--- src/rtl/compress_stage_ctrl.sv ---
`default_nettype none
// compress_stage_ctrl: block sequencer feeding word pairs into the matching stage
// and tracking result validity out to the packer. Rev 1.0
module compress_stage_ctrl #(
  parameter int WIDTH       = 64,
  parameter int BLOCK_PAIRS = 512,
  parameter int PIPE_LAT    = 2,
  parameter int CNT_W       = 10
) (
  input  logic             i_clk,
  input  logic             i_reset,
  input  logic             i_start,
  input  logic             i_abort,
  input  logic             i_in_valid,
  input  logic [WIDTH-1:0] i_in_data,
  output logic             o_in_ready,
  output logic [WIDTH-1:0] o_word,
  output logic             o_stage_en,
  output logic             o_dict_wr_en,
  output logic             o_dict_clear,
  input  logic             i_out_ready,
  output logic             o_out_valid,
  output logic             o_out_last,
  output logic             o_busy,
  output logic             o_done
);

  typedef enum logic [2:0] {
    IDLE  = 3'd0,
    CLEAR = 3'd1,
    RUN   = 3'd2,
    DRAIN = 3'd3,
    DONE  = 3'd4
  } state_t;

  localparam logic [CNT_W-1:0] LAST_IDX = CNT_W'(BLOCK_PAIRS - 1);

  state_t              state;
  state_t              next_state;
  logic [CNT_W-1:0]    cnt;
  logic [PIPE_LAT-1:0] vld;
  logic [PIPE_LAT-1:0] lst;
  logic                wr_en;
  logic                advance;
  logic                in_ready;
  logic                stage_en;
  logic                accept;
  logic                take;
  logic                last_take;
  logic                aborting;

  // The stage may move whenever its output slot is empty or being drained.
  assign advance   = !vld[PIPE_LAT-1] || i_out_ready;
  assign aborting  = i_abort && (state != IDLE);
  assign accept    = i_in_valid && in_ready;
  assign take      = accept && !i_abort;
  assign last_take = take && (cnt == LAST_IDX);

  always_comb begin
    next_state = state;
    in_ready   = 1'b0;
    stage_en   = 1'b0;
    case (state)
      IDLE: begin
        if (i_start) next_state = CLEAR;
      end
      CLEAR: begin
        next_state = RUN;
      end
      RUN: begin
        in_ready = advance;
        stage_en = advance;
        if (i_in_valid && advance && (cnt == LAST_IDX)) next_state = DRAIN;
      end
      DRAIN: begin
        stage_en = advance;
        if (vld == '0) next_state = DONE;
      end
      DONE: begin
        next_state = IDLE;
      end
      default: begin
        next_state = IDLE;
      end
    endcase
    if (aborting) next_state = IDLE;
  end

  always_ff @(posedge i_clk or negedge i_reset) begin
    if (!i_reset) begin
      state  <= IDLE;
      cnt    <= '0;
      vld    <= '0;
      lst    <= '0;
      wr_en  <= 1'b0;
      o_word <= '0;
    end else begin
      state <= next_state;
      wr_en <= take;
      if (aborting) begin
        cnt <= '0;
        vld <= '0;
        lst <= '0;
      end else begin
        if (state == CLEAR) cnt <= '0;
        if (take) begin
          o_word <= i_in_data;
          cnt    <= last_take ? '0 : cnt + 1'b1;
        end
        if (stage_en) begin
          for (int i = PIPE_LAT - 1; i > 0; i--) begin
            vld[i] <= vld[i-1];
            lst[i] <= lst[i-1];
          end
          vld[0] <= take;
          lst[0] <= last_take;
        end
      end
    end
  end

  assign o_in_ready   = in_ready;
  assign o_stage_en   = stage_en;
  assign o_dict_wr_en = wr_en;
  assign o_dict_clear = (state == CLEAR);
  assign o_out_valid  = vld[PIPE_LAT-1];
  assign o_out_last   = lst[PIPE_LAT-1];
  assign o_busy       = (state != IDLE);
  assign o_done       = (state == DONE);

endmodule
`default_nettype wire

--- config.mk ---
export PLATFORM = asap7
export DESIGN_NAME = compress_stage_ctrl
export DESIGN_NICKNAME = d
export VERILOG_FILES = /design/src/rtl/compress_stage_ctrl.sv
export SDC_FILE = /design/constraint.sdc
export NUM_CORES = 1
export LEC_CHECK = 0
export ABC_CLOCK_PERIOD_IN_PS = 349
export BUFFER_PORTS_ARGS = -buffer_cell BUFx4_ASAP7_75t_R
export CAP_MARGIN = 20
export CORE_AREA = 1 1 12.1 12.3
export CORNER = WC
export DETAILED_ROUTE_END_ITERATION = 10
export DIE_AREA = 0 0 13.1 13.3
export GPL_ROUTABILITY_DRIVEN = 0
export PLACE_DENSITY = 0.74
export SLEW_MARGIN = 20
export SYNTH_ARGS = -nofsm -noshare
export SYNTH_HDL_FRONTEND = slang
export SYNTH_SLANG_ARGS = --single-unit
--- constraint.sdc ---
# times in ps, capacitances in fF
create_clock -name i_clk -period 349 [get_ports i_clk]
set_input_delay 17.45 -clock i_clk [delete_from_list [all_inputs] [get_ports i_clk]]
set_output_delay 17.45 -clock i_clk [all_outputs]
set_load 5 [all_outputs]
Word-level counts from Yosys, hierarchy flattened
Index checks and enable logic that the tools add are counted.

Add/subtract/negate cells: 1. Bitwise gates (word level): 1. $mul: 0. Mux-type cells: 15. Reductions and logical operators: 17. $lt $le $gt $ge: 0. Divide/modulo/power cells: 0. Shift operators: 0. Equality and inequality tests: 8.

Operators by type and width (number): $mux W10 (4); $mux W3 (4); $pmux W3 S4 (1); $add A10 B1 Y10 const B (1); $eq A10 B9 Y1 const B (1); $ne A3 B3 Y1 const B (3); $mux W2 (4); $eq A3 B2 Y1 const B (2); $logic_and A1 B1 Y1 (6); $reduce_bool A3 Y1 (2); $eq A3 B1 Y1 const B (1); $eq A3 B3 Y1 const B (1); $logic_not A3 Y1 (1); $reduce_and A3 Y1 (1); $logic_not A1 Y1 (2); $logic_not A2 Y1 (1); $mux W1 (2); $reduce_and A2 Y1 (1); $reduce_bool A2 Y1 (1); $reduce_or A2 Y1 (1); $logic_or A1 B1 Y1 (1); $not A1 Y1 (1).

Bits in latches: 0. RAM bits: 0. Input port bits: 70. Memories: 0. Register bits after elaboration: 82. Output and inout bits: 72. Bits in read-only memories: 0. Word-level logic and storage cells: 48.

Longest topological paths before layout
Gate-level depths: netlist (run 1).

Word-level depth: 9. Depth in mapped cells: 8. Mapped depth without buffers: 5.

Worst setup path before layout (run 1)
OpenSTA, ideal clock, no wires.

Kind: register to register. Start point: register cnt[2]. End point: register cnt[9]. Stages on the path, launching flop included: 5. Buffers on the path: 0. Data required time: 338.1 ps. Arrival time: 380.8 ps. Clock period less this slack: 391.8 ps. Setup slack: -42.8 ps. Library setup time: 10.9 ps. Cells stage by stage: DFFASRHQNx1 > OR4x1 > OR3x2 > OR5x1 > AND3x2.

Word-level cells in the longest chain between the ends: 5. Elaborated cells on any way between the ends: 6. Those cells by class: 1 x add/sub; 1 x eq/ne; 3 x mux; 1 x reduce/logical.

Ends and longest elaborated chain: start: declaration (RTL line 40) `logic [CNT_W-1:0] cnt;`; start signal: assignment (RTL line 108) `cnt <= last_take ? '0 : cnt + 1'b1;`; branches (longest 2 deep; another with $add A10 B1 Y10); $mux W10 (*) (RTL line 108); $mux W10 (*) (RTL line 106) `if (take) begin`; $mux W10 (*) (RTL line 100) `if (aborting) begin`.

Every way passes the cells marked *. A chain may end at the register's enable or synchronous reset.

Worst setup path in the final report (run 1)
Start point: register state[2]. End point: register o_word[53].

Word-level cells in the longest chain between the ends: 5. Elaborated cells on any way between the ends: 8. Those cells by class: 1 x eq/ne; 1 x mux; 1 x bitwise; 5 x reduce/logical.

Ends and longest elaborated chain: start: declaration (RTL line 38) `state_t state;`; start signal: assignment (RTL line 98) `state <= next_state;`; $eq A3 B2 Y1 (RTL line 63) `case (state)`; $mux W1 (RTL line 63); $logic_and A1 B1 Y1 (RTL line 55) `assign accept = i_in_valid && in_ready;`; $logic_and A1 B1 Y1 (RTL line 56) `assign take = accept && !i_abort;`; $reduce_and A2 Y1 (no line) (*); end signal: assignment (RTL line 107) `o_word <= i_in_data;`; end: declaration (RTL line 17) `output logic [WIDTH-1:0] o_word,`.

Every way passes the cells marked *; elsewhere a longest branch is shown, timed or not.

==> flow_metrics.env, run 1 <==
export IMPL_finalHoldViolCount=0
export IMPL_grt_pass1_wl_mm=2.17
export IMPL_yosysUniqueCellTypes=33
export IMPL_clk_latency_ps=92
export IMPL_die_h_um=13.3
export IMPL_seq_area_um2=31.1
export IMPL_drt_iter0_markers=48
export IMPL_fillCellCount=624
export IMPL_slew_violations=0
export IMPL_cp_num_buf_inv=3
export IMPL_syn_area_per_cell_um2=0.145
export IMPL_path_max_fanout=13
export IMPL_die_w_um=13.1
export IMPL_multi_input_area_um2=20.0
export IMPL_max_cap_violations=0
export IMPL_powerDensity_mw_per_mm2=13400
export IMPL_area_growth_pct=58.3
export IMPL_num_rows=41
export IMPL_synth_area_leader_cell="DFFASRHQNx1"
export IMPL_status="finished with violations"
export IMPL_globalRouteTotalUtil_pct=9.52
export IMPL_initial_core_util_pct=45.9
export IMPL_drive_gt1_share_pct=55.9
export IMPL_worst_pin_slew_ps=75.1
export IMPL_relSlewSlack_pct=76.5
export IMPL_vias=4746
export IMPL_hold_depth=4
export IMPL_synth_top_area_share_pct=55.3
export IMPL_r2r_setup_slack_ps=-51
export IMPL_crit_chain="BUFx3, NAND2x2, OR4x2, INVx5, BUFx6f, AND2x2, AO21x2"
export IMPL_critPathSlowestCell="DFFASRHQNx1"
export IMPL_postSynthCellCount=389
export IMPL_worstReg2RegEnd="o_word[53]"
export IMPL_cts_tree="built"
export IMPL_cp_arrival_ps=465
export IMPL_ctsLongestPathBuffers=2
export IMPL_synth_area_leaders="DFFASRHQNx1 55%, AND2x2 11%, INVx1 6.8%, AO21x1 6.4%, AO21x2 5.1%"
export IMPL_die_area_um2=174
export IMPL_skew_ps=5.77
export IMPL_nets=797
export IMPL_dp_final_hpwl_um=935
export IMPL_drt_wl_total_mm=1.37
export IMPL_grt_overflow=0
export IMPL_ios=142
export IMPL_placedInstanceArea_um2=78.1
export IMPL_p_leak_nw=1160
export IMPL_finalInstanceArea_um2=89.0
export IMPL_fin_ws_ps=-51.1
export IMPL_antenna_cells=0
export IMPL_critPathLaunchType="flop"
export IMPL_fin_crit_ps=400
export IMPL_worstSetupEndpointType="flop"
export IMPL_dpl_worst_slack_ps=-30.4
export IMPL_clkTransAtPathRegs_ps=39
export IMPL_holdCritStartpoint="i_in_data[33]"
export IMPL_rr_worst_depth=7
export IMPL_dr_pass1_iters=4
export IMPL_cp_top_family="simple AND/OR/NAND/NOR gates"
export IMPL_whs_ps=11.2
export IMPL_ir_worst_vdd_v=0.00945
export IMPL_layout_commonest_cell="BUFx4"
export IMPL_hold_path_class="input port to flop"
export IMPL_wl_per_cell_um=1.68
export IMPL_reg2reg_from="state[2]"
export IMPL_rsz0062_at_grt="true"
export IMPL_grt_max_degree=37
export IMPL_clock_tree_root_cell="BUFx4"
export IMPL_cpPeakStageDelay_ps=95
export IMPL_fmax_ghz=2.50
export IMPL_synth_ff_type="DFFASRHQNx1"
export IMPL_violations="setup timing"
export IMPL_clkSinkCount=82
export IMPL_crit_cells=7
export IMPL_htree_levels=3
export IMPL_first_global_vias=4653
export IMPL_dp_cells=706
export IMPL_final_period_utilization_pct=115
export IMPL_core_um2=123
export IMPL_stdcell_count=814
export IMPL_worstSetupPathType="flop to flop"
export IMPL_required_ps=414
export IMPL_drc=0
export IMPL_hold_end="o_word[33]"
export IMPL_setup_violations=83
export IMPL_synthArstFlopShare_pct=100
export IMPL_syn_area_um2=56.3
export IMPL_ys_warnings_count=1
export IMPL_synth_seq_cells=82
export IMPL_detail_route_antenna_nets=0
export IMPL_final_cell_mix="145 x BUFx4, 94 x BUFx2, 85 x INVx1"
export IMPL_portBuffers=141
export IMPL_ys_seq_area_share_pct=55.3
export IMPL_cts_buffers=9
export IMPL_via_per_inst=5.83
-- flip-flops by register name, indices dropped and copies added (netlist names) --
register / count
vld: 2
lst: 2
o_word: 64
o_dict_wr_en: 1
state: 3
cnt: 10
-- layer usage --
metal	vias up	wire length, um	share of wire, %	global-route usage [%]
M5	0	71	5.2	3.73
M3	345	663	48	18.7
M2	2517	469	34	20.8
M4	87	163	12	3.83
M1	1797	-	-	-
M6	0	0	0	0
M7	-	0	0	0
-- cell type report --
class / count / area share, %
clock buffers: 14 / 1.97
flip-flops and latches: 82 / 34.9
multi-input cells: 195 / 22.5
clock inverters: 2 / 0.213
inverters: 88 / 4.44
tie cells: 82 / 4.03
repair inverters: 1 / 0.0819
repair buffers: 268 / 29.2
well taps: 82 / 2.69
-- cells by family after synthesis --
family | share of synthesized area, %
AND/OR/NAND/NOR | 17.2
other | 0.0778
flip-flops | 55.3
buffers and inverters | 11.3
AO/OA/AOI/OAI | 16.2
-- tightest hold or removal path: stages --
cell and delay [ps]:
BUFx2 23, BUFx4 37, AND2x2 30, AO21x1 26
-- Yosys cell counts (2+ instances only) --
library cell,n
AND2x2,70
AND3x1,6
AND3x2,2
AND4x1,3
AO21x1,41
AO21x2,28
AO221x1,2
AO32x1,3
BUFx12f,2
BUFx2,8
BUFx3,8
BUFx4f,3
BUFx6f,2
DFFASRHQNx1,82
INVx1,87
NAND2x1,3
NOR2x1,4
OA211x2,4
OA21x2,4
OA31x2,2
OAI21x1,4
OR2x2,3
OR3x1,5
OR4x1,2
OR5x1,3
-- timing repair --
item / CTS / global route
setup endpoints to repair: 82 / 86
cloned: 0 / 3
pin swaps: 12 / 9
hold buffers: 71 / 1
resized for setup: 41 / 20
setup buffers: 12 / 3
hold endpoints to repair: 102 / 4
-- how the worst max path moves through the flow --
stage / startpoint / to / slack, ps
final: state[2] / o_word[53] / -51
after global routing: state[2] / o_word[13] / -59
after CTS: state[1] / o_word[54] / -51
after detailed placement: state[2] / cnt[1] / -30
after global placement: vld[1] / cnt[4] / -21
after floorplan: cnt[2] / cnt[8] / -38
-- per-stage QoR --
stage                     utilization (%)  setup TNS, ps  total power, mW
after global placement               63.7           -955            0.982
after CTS                            71.3          -3049             1.18
after floorplan                         -          -1715            0.769
after detailed placement             63.7          -1123            0.987
after global routing                 72.6          -4263             1.23
final                                72.6          -3546             1.19
-- power breakdown --
group | switching, mW | internal (mW)
clock network | 0.0727 | 0.0749
logic | 0.357 | 0.328
registers | 0.0285 | 0.330
No activity file was read; power rests on OpenSTA's default activity.
==> run 2: changes to the inputs <==
CORE_AREA = 1 1 14.2 10.5   (was 1 1 12.1 12.3)
DIE_AREA = 0 0 15.2 11.5   (was 0 0 13.1 13.3)
PLACE_DENSITY = default   (was 0.74)
PLACE_DENSITY_LB_ADDON = 0.25   (was default)
SETUP_SLACK_MARGIN = 15.0   (was default)
==> run 2 against run 1 <==
The flow still finishes with violations (setup timing). Via count shrank 0.82%. Global-route usage grew 0.054 points. Count of clock-buffer cells in the layout shrank 2. Wire length shrank 0.73%. Non-clock buffer count shrank 12. Cell area shrank 2.5%. Worst hold slack lost 5.1 ps. Sequential power is essentially flat. Combinational power shrank 2%. Clock skew is essentially flat. Largest power group unchanged.
==> flow_metrics.env, run 2 (same netlist as run 1, synthesis figures left out) <==
export IMPL_grt_pass1_wl_mm=2.17
export IMPL_via_per_inst=5.99
export IMPL_ir_worst_vdd_v=0.00357
export IMPL_largest_register="o_word"
export IMPL_fmax_ghz=2.54
export IMPL_slew_violations=0
export IMPL_m2Wirelength_um=494
export IMPL_fillCellCount=583
export IMPL_drt_iter0_markers=127
export IMPL_path_max_fanout=8
export IMPL_dp_cells=685
export IMPL_final_period_utilization_pct=113
export IMPL_antenna_cells=0
export IMPL_cpPeakStageDelay_ps=94
export IMPL_m4WireLength_um=193
export IMPL_die_area_um2=175
export IMPL_relSlewSlack_pct=56.8
export IMPL_dr_pass1_iters=4
export IMPL_stdcell_count=786
export IMPL_portBuffers=141
export IMPL_seq_area_um2=31.1
export IMPL_cp_top_family="simple AND/OR/NAND/NOR gates"
export IMPL_clkSinkCount=82
export IMPL_htree_levels=3
export IMPL_crit_chain="BUFx3, NAND2x2, OR4x2, INVx5, BUFx6f, AO21x1, AND3x1"
export IMPL_area_growth_pct=54.4
export IMPL_skew_ps=5.76
export IMPL_num_rows=34
export IMPL_ctsLongestPathBuffers=2
export IMPL_p_total_mw=1.16
export IMPL_cts_buffers=9
export IMPL_grt_overflow=0
export IMPL_vias=4707
export IMPL_powerDensity_mw_per_mm2=13400
export IMPL_fin_crit_ps=394
export IMPL_setup_violations=82
export IMPL_clock_tree_root_cell="BUFx4"
export IMPL_drc=0
export IMPL_final_cell_mix="145 x BUFx4, 88 x BUFx2, 83 x INVx1"
export IMPL_cp_num_buf_inv=3
export IMPL_multi_input_area_um2=19.9
export IMPL_drive_gt1_share_pct=55.2
export IMPL_nets=784
export IMPL_ios=142
export IMPL_p_leak_nw=1120
export IMPL_critPathLaunchType="flop"
export IMPL_first_global_vias=4520
export IMPL_worstSetupEndpointType="flop"
export IMPL_required_ps=413
export IMPL_wl_m3_um=603
export IMPL_drt_wl_total_mm=1.36
export IMPL_status="finished with violations"
export IMPL_initial_core_util_pct=46.7
export IMPL_core_um2=120
export IMPL_layout_commonest_cell="BUFx4"
export IMPL_violations="setup timing"
export IMPL_cp_arrival_ps=458
export IMPL_hold_path_class="input port to async pin"
export IMPL_dp_final_hpwl_um=946
export IMPL_clkTransAtPathRegs_ps=36
export IMPL_cts_tree="built"
export IMPL_largest_reg_flops=64
export IMPL_wl_per_cell_um=1.73
export IMPL_max_cap_violations=0
export IMPL_clk_latency_ps=92
export IMPL_rsz0062_at_grt="true"
export IMPL_globalRouteTotalUtil_pct=9.58
export IMPL_fin_ws_ps=-44.9
export IMPL_detail_route_antenna_nets=0
export IMPL_worstSetupPathType="flop to flop"
export IMPL_worst_pin_slew_ps=138
export IMPL_finalHoldViolCount=0
export IMPL_die_h_um=11.5
export IMPL_grt_max_degree=39
export IMPL_die_w_um=15.2
export IMPL_largestRegisters="o_word x64, cnt x10, state x3"
export IMPL_critPathSlowestCell="DFFASRHQNx1"
-- run 2: changes by cell type in the layout (fill, tap and decap cells not counted), sizes merged --
cell / change
BUF: -14
-- run 2: worst paths after layout --
check / startpoint / endpoint / slack (ps) / cells after the start
min in group i_clk: i_in_data[23] / o_word[23] / 14 / 4
hold / removal: i_reset / o_word[40] / 6 / 4
hold reg to reg: cnt[9] / cnt[9] / 99 / 2
setup reg to reg: state[0] / cnt[6] / -45 / 7
max in group asynchronous: i_reset / o_word[43] / 299 / 4
setup / recovery: state[0] / cnt[6] / -45 / 7
-- run 2: final cells by class --
| type | instances | share of cell area [%] |
|---|---|---|
| Inverter | 88 | 4.58 |
| Sequential cell | 82 | 35.8 |
| Clock buffer | 12 | 1.66 |
| Tap cell | 68 | 2.28 |
| Clock inverter | 3 | 0.319 |
| Multi-Input combinational cell | 195 | 23.0 |
| Tie cell | 82 | 4.13 |
| Timing Repair Buffer | 256 | 28.3 |
-- run 2: report_power, final --
part           total, mW  internal [mW]  switching, mW
Combinational      0.669          0.316          0.353
Sequential         0.358          0.330         0.0283
Clock              0.136         0.0627         0.0730
-- run 2: metrics by stage --
stage / area (um2) / setup TNS [ps] / hold slack, ps / worst slack (ps) / utilization, %
after floorplan: 60.7 / -1715 / -10.8 / -38.0 / -
after global placement: 77.0 / -1148 / 52.9 / -31.4 / 63.9
after detailed placement: 77.0 / -1335 / 52.4 / -34.1 / 63.9
after CTS: 86.3 / -2763 / 8.32 / -41.8 / 71.6
after global routing: 86.8 / -3691 / 6.33 / -56.4 / 72.1
final: 86.8 / -2935 / 6.10 / -44.9 / 72.1
-- run 2: repair_timing --
item,in CTS,in global routing
endpoints found under the setup margin,84,86
endpoints found under the hold margin,104,0
setup buffers,9,2
cloned,4,0
hold buffers,71,0
pin swaps,7,7
-- run 2: worst min-delay path: cells and delay by family --
family / cells / cell delay, ps
buf+inv: 4 / 129
-- run 2: layer usage --
layer	share of wire, %	vias to the layer above	global-route usage [%]
M7	0	-	0
M6	0	2	0
M5	4.9	2	3.04
M4	14	75	4.52
M3	44	395	17.5
M2	36	2462	22.6
M1	-	1771	-
==> run 3: changes to the inputs <==
CTS_BUF_LIST = BUFx16f_ASAP7_75t_R   (was default)
==> run 3 against run 2 <==
The run ends with hold timing, setup timing unresolved. Clock skew up 1.3 ps. Cell area is 4.3% lower. Worst setup slack better by 14 ps. Cell count shrank 9.0%. Fmax rose by 3.8%. First-iteration DRC count is 14% lower. Wire length decreased by 7.7%. Sequential cell count is the same.
==> flow_metrics.env, run 3 (same netlist as run 1, synthesis figures left out) <==
export IMPL_final_cell_mix="136 x BUFx4, 85 x INVx1, 82 x DFFASRHQNx1, 82 x TIEHIx1, 58 x AND2x2"
export IMPL_status="finished with violations"
export IMPL_first_global_vias=4175
export IMPL_detail_route_antenna_nets=0
export IMPL_worst_pin_slew_ps=165
export IMPL_vias=4297
export IMPL_die_h_um=11.5
export IMPL_dr_pass1_iters=4
export IMPL_initial_core_util_pct=46.7
export IMPL_skew_ps=7.09
export IMPL_grt_max_degree=41
export IMPL_worstSetupPathType="flop to flop"
export IMPL_wl_per_cell_um=1.75
export IMPL_clkSinkCount=82
export IMPL_finalHoldViolCount=1
export IMPL_ios=142
export IMPL_largestRegisters="o_word x64, cnt x10, state x3"
export IMPL_drive_gt1_share_pct=50.1
export IMPL_drt_wl_total_mm=1.25
export IMPL_fin_crit_ps=379
export IMPL_largest_register="o_word"
export IMPL_setup_violations=83
export IMPL_fmax_ghz=2.64
export IMPL_powerDensity_mw_per_mm2=15200
export IMPL_area_growth_pct=47.8
export IMPL_grt_pass1_wl_mm=2.02
export IMPL_slew_violations=0
export IMPL_num_rows=34
export IMPL_portBuffers=141
export IMPL_nets=713
export IMPL_antenna_cells=0
export IMPL_relSlewSlack_pct=48.5
export IMPL_rsz0062_at_grt="true"
export IMPL_fin_ws_ps=-30.5
export IMPL_die_area_um2=175
export IMPL_ctsLongestPathBuffers=2
export IMPL_grt_overflow=0
export IMPL_max_cap_violations=0
export IMPL_via_per_inst=6.01
export IMPL_cts_tree="built"
export IMPL_cts_buffers=9
export IMPL_worstSetupEndpointType="flop"
export IMPL_p_leak_nw=1070
export IMPL_fillCellCount=611
export IMPL_drt_iter0_markers=109
export IMPL_cp_arrival_ps=410
export IMPL_final_period_utilization_pct=109
export IMPL_clkTransAtPathRegs_ps=17
export IMPL_fin_util_pct=69.0
export IMPL_die_w_um=15.2
export IMPL_required_ps=380
export IMPL_dp_final_hpwl_um=946
export IMPL_violations="hold timing, setup timing"
export IMPL_globalRouteTotalUtil_pct=8.87
export IMPL_critPathLaunchType="flop"
export IMPL_ir_worst_vdd_v=0.00444
export IMPL_clk_latency_ps=67
export IMPL_drc=0
export IMPL_htree_levels=3
export IMPL_hold_path_class="input port to async pin"
export IMPL_largest_reg_flops=64
export IMPL_core_um2=120
export IMPL_path_max_fanout=20
export IMPL_clock_tree_root_cell="BUFx16f"
export IMPL_setup_tns_ps=-1551
export IMPL_layout_commonest_cell="BUFx4"
export IMPL_whs_ps=-0.124
-- run 3: stage by stage --
stage | power, mW | hold slack [ps] | cell area [um2] | setup slack, ps | instances
2_1_floorplan | 0.769 | -10.8 | 60.7 | -38.0 | 470
3_3_place_gp | 0.979 | 52.9 | 77.0 | -31.4 | 685
3_5_place_dp | 0.983 | 52.4 | 77.0 | -34.1 | 685
4_1_cts | 1.26 | 4.62 | 82.7 | -26.9 | 712
5_1_grt | 1.30 | 5.23 | 83.1 | -36.9 | 715
6_report | 1.26 | -0.124 | 83.1 | -30.5 | 715
-- run 3: per-layer routing --
layer,wire length (um),track usage (%)
M2,485,21.7
M6,0,0
M7,0,0
M4,169,4.36
M5,59,2.48
M3,539,15.7
-- run 3: power by group --
part / internal (mW) / total (mW) / leakage, nW / switching [mW]
registers: 0.332 / 0.362 / 177 / 0.0291
logic: 0.319 / 0.669 / 821 / 0.349
clock network: 0.143 / 0.233 / 70.4 / 0.0890
-- run 3: critical path, cell delays in order, from the launching register on --
cell	delay, ps
DFFASRHQNx1	101
NAND2x2	21
OR4x2	80
INVx4	30
BUFx12f	37
AO31x2	32
AND3x2	40
-- run 3: worst paths after layout --
path	endpoint	start	cells after the start	slack [ps]
setup / recovery	cnt[8]	state[0]	6	-30
hold / removal	o_word[40]	i_reset	2	-0.1
setup reg to reg	cnt[8]	state[0]	6	-30
hold reg to reg	cnt[9]	cnt[9]	2	100
max in group asynchronous	o_word[49]	i_reset	3	207
min in group i_clk	vld[0]	i_in_valid	3	18
-- run 3: cell type report --
| class | count | area (um2) | area share, % |
|---|---|---|---|
| clock buffer | 9 | 2.89 | 3.47 |
| clock inverter | 6 | 0.452 | 0.544 |
| timing repair buffer | 185 | 19.3 | 23.3 |
| multi-input combinational | 195 | 19.9 | 23.9 |
| inverter | 88 | 3.94 | 4.74 |
| tie | 82 | 3.59 | 4.31 |
| tap | 68 | 1.98 | 2.39 |
| sequential | 82 | 31.1 | 37.4 |
-- run 3: repair_timing --
item                                    in CTS  in global routing
setup buffers                               11                  3
gates cloned                                 0                  0
gates resized for setup                     40                  4
endpoints found under the setup margin      84                 85
endpoints found under the hold margin       38                  0
hold buffers                                 1                  0
pin swaps                                   12                 11
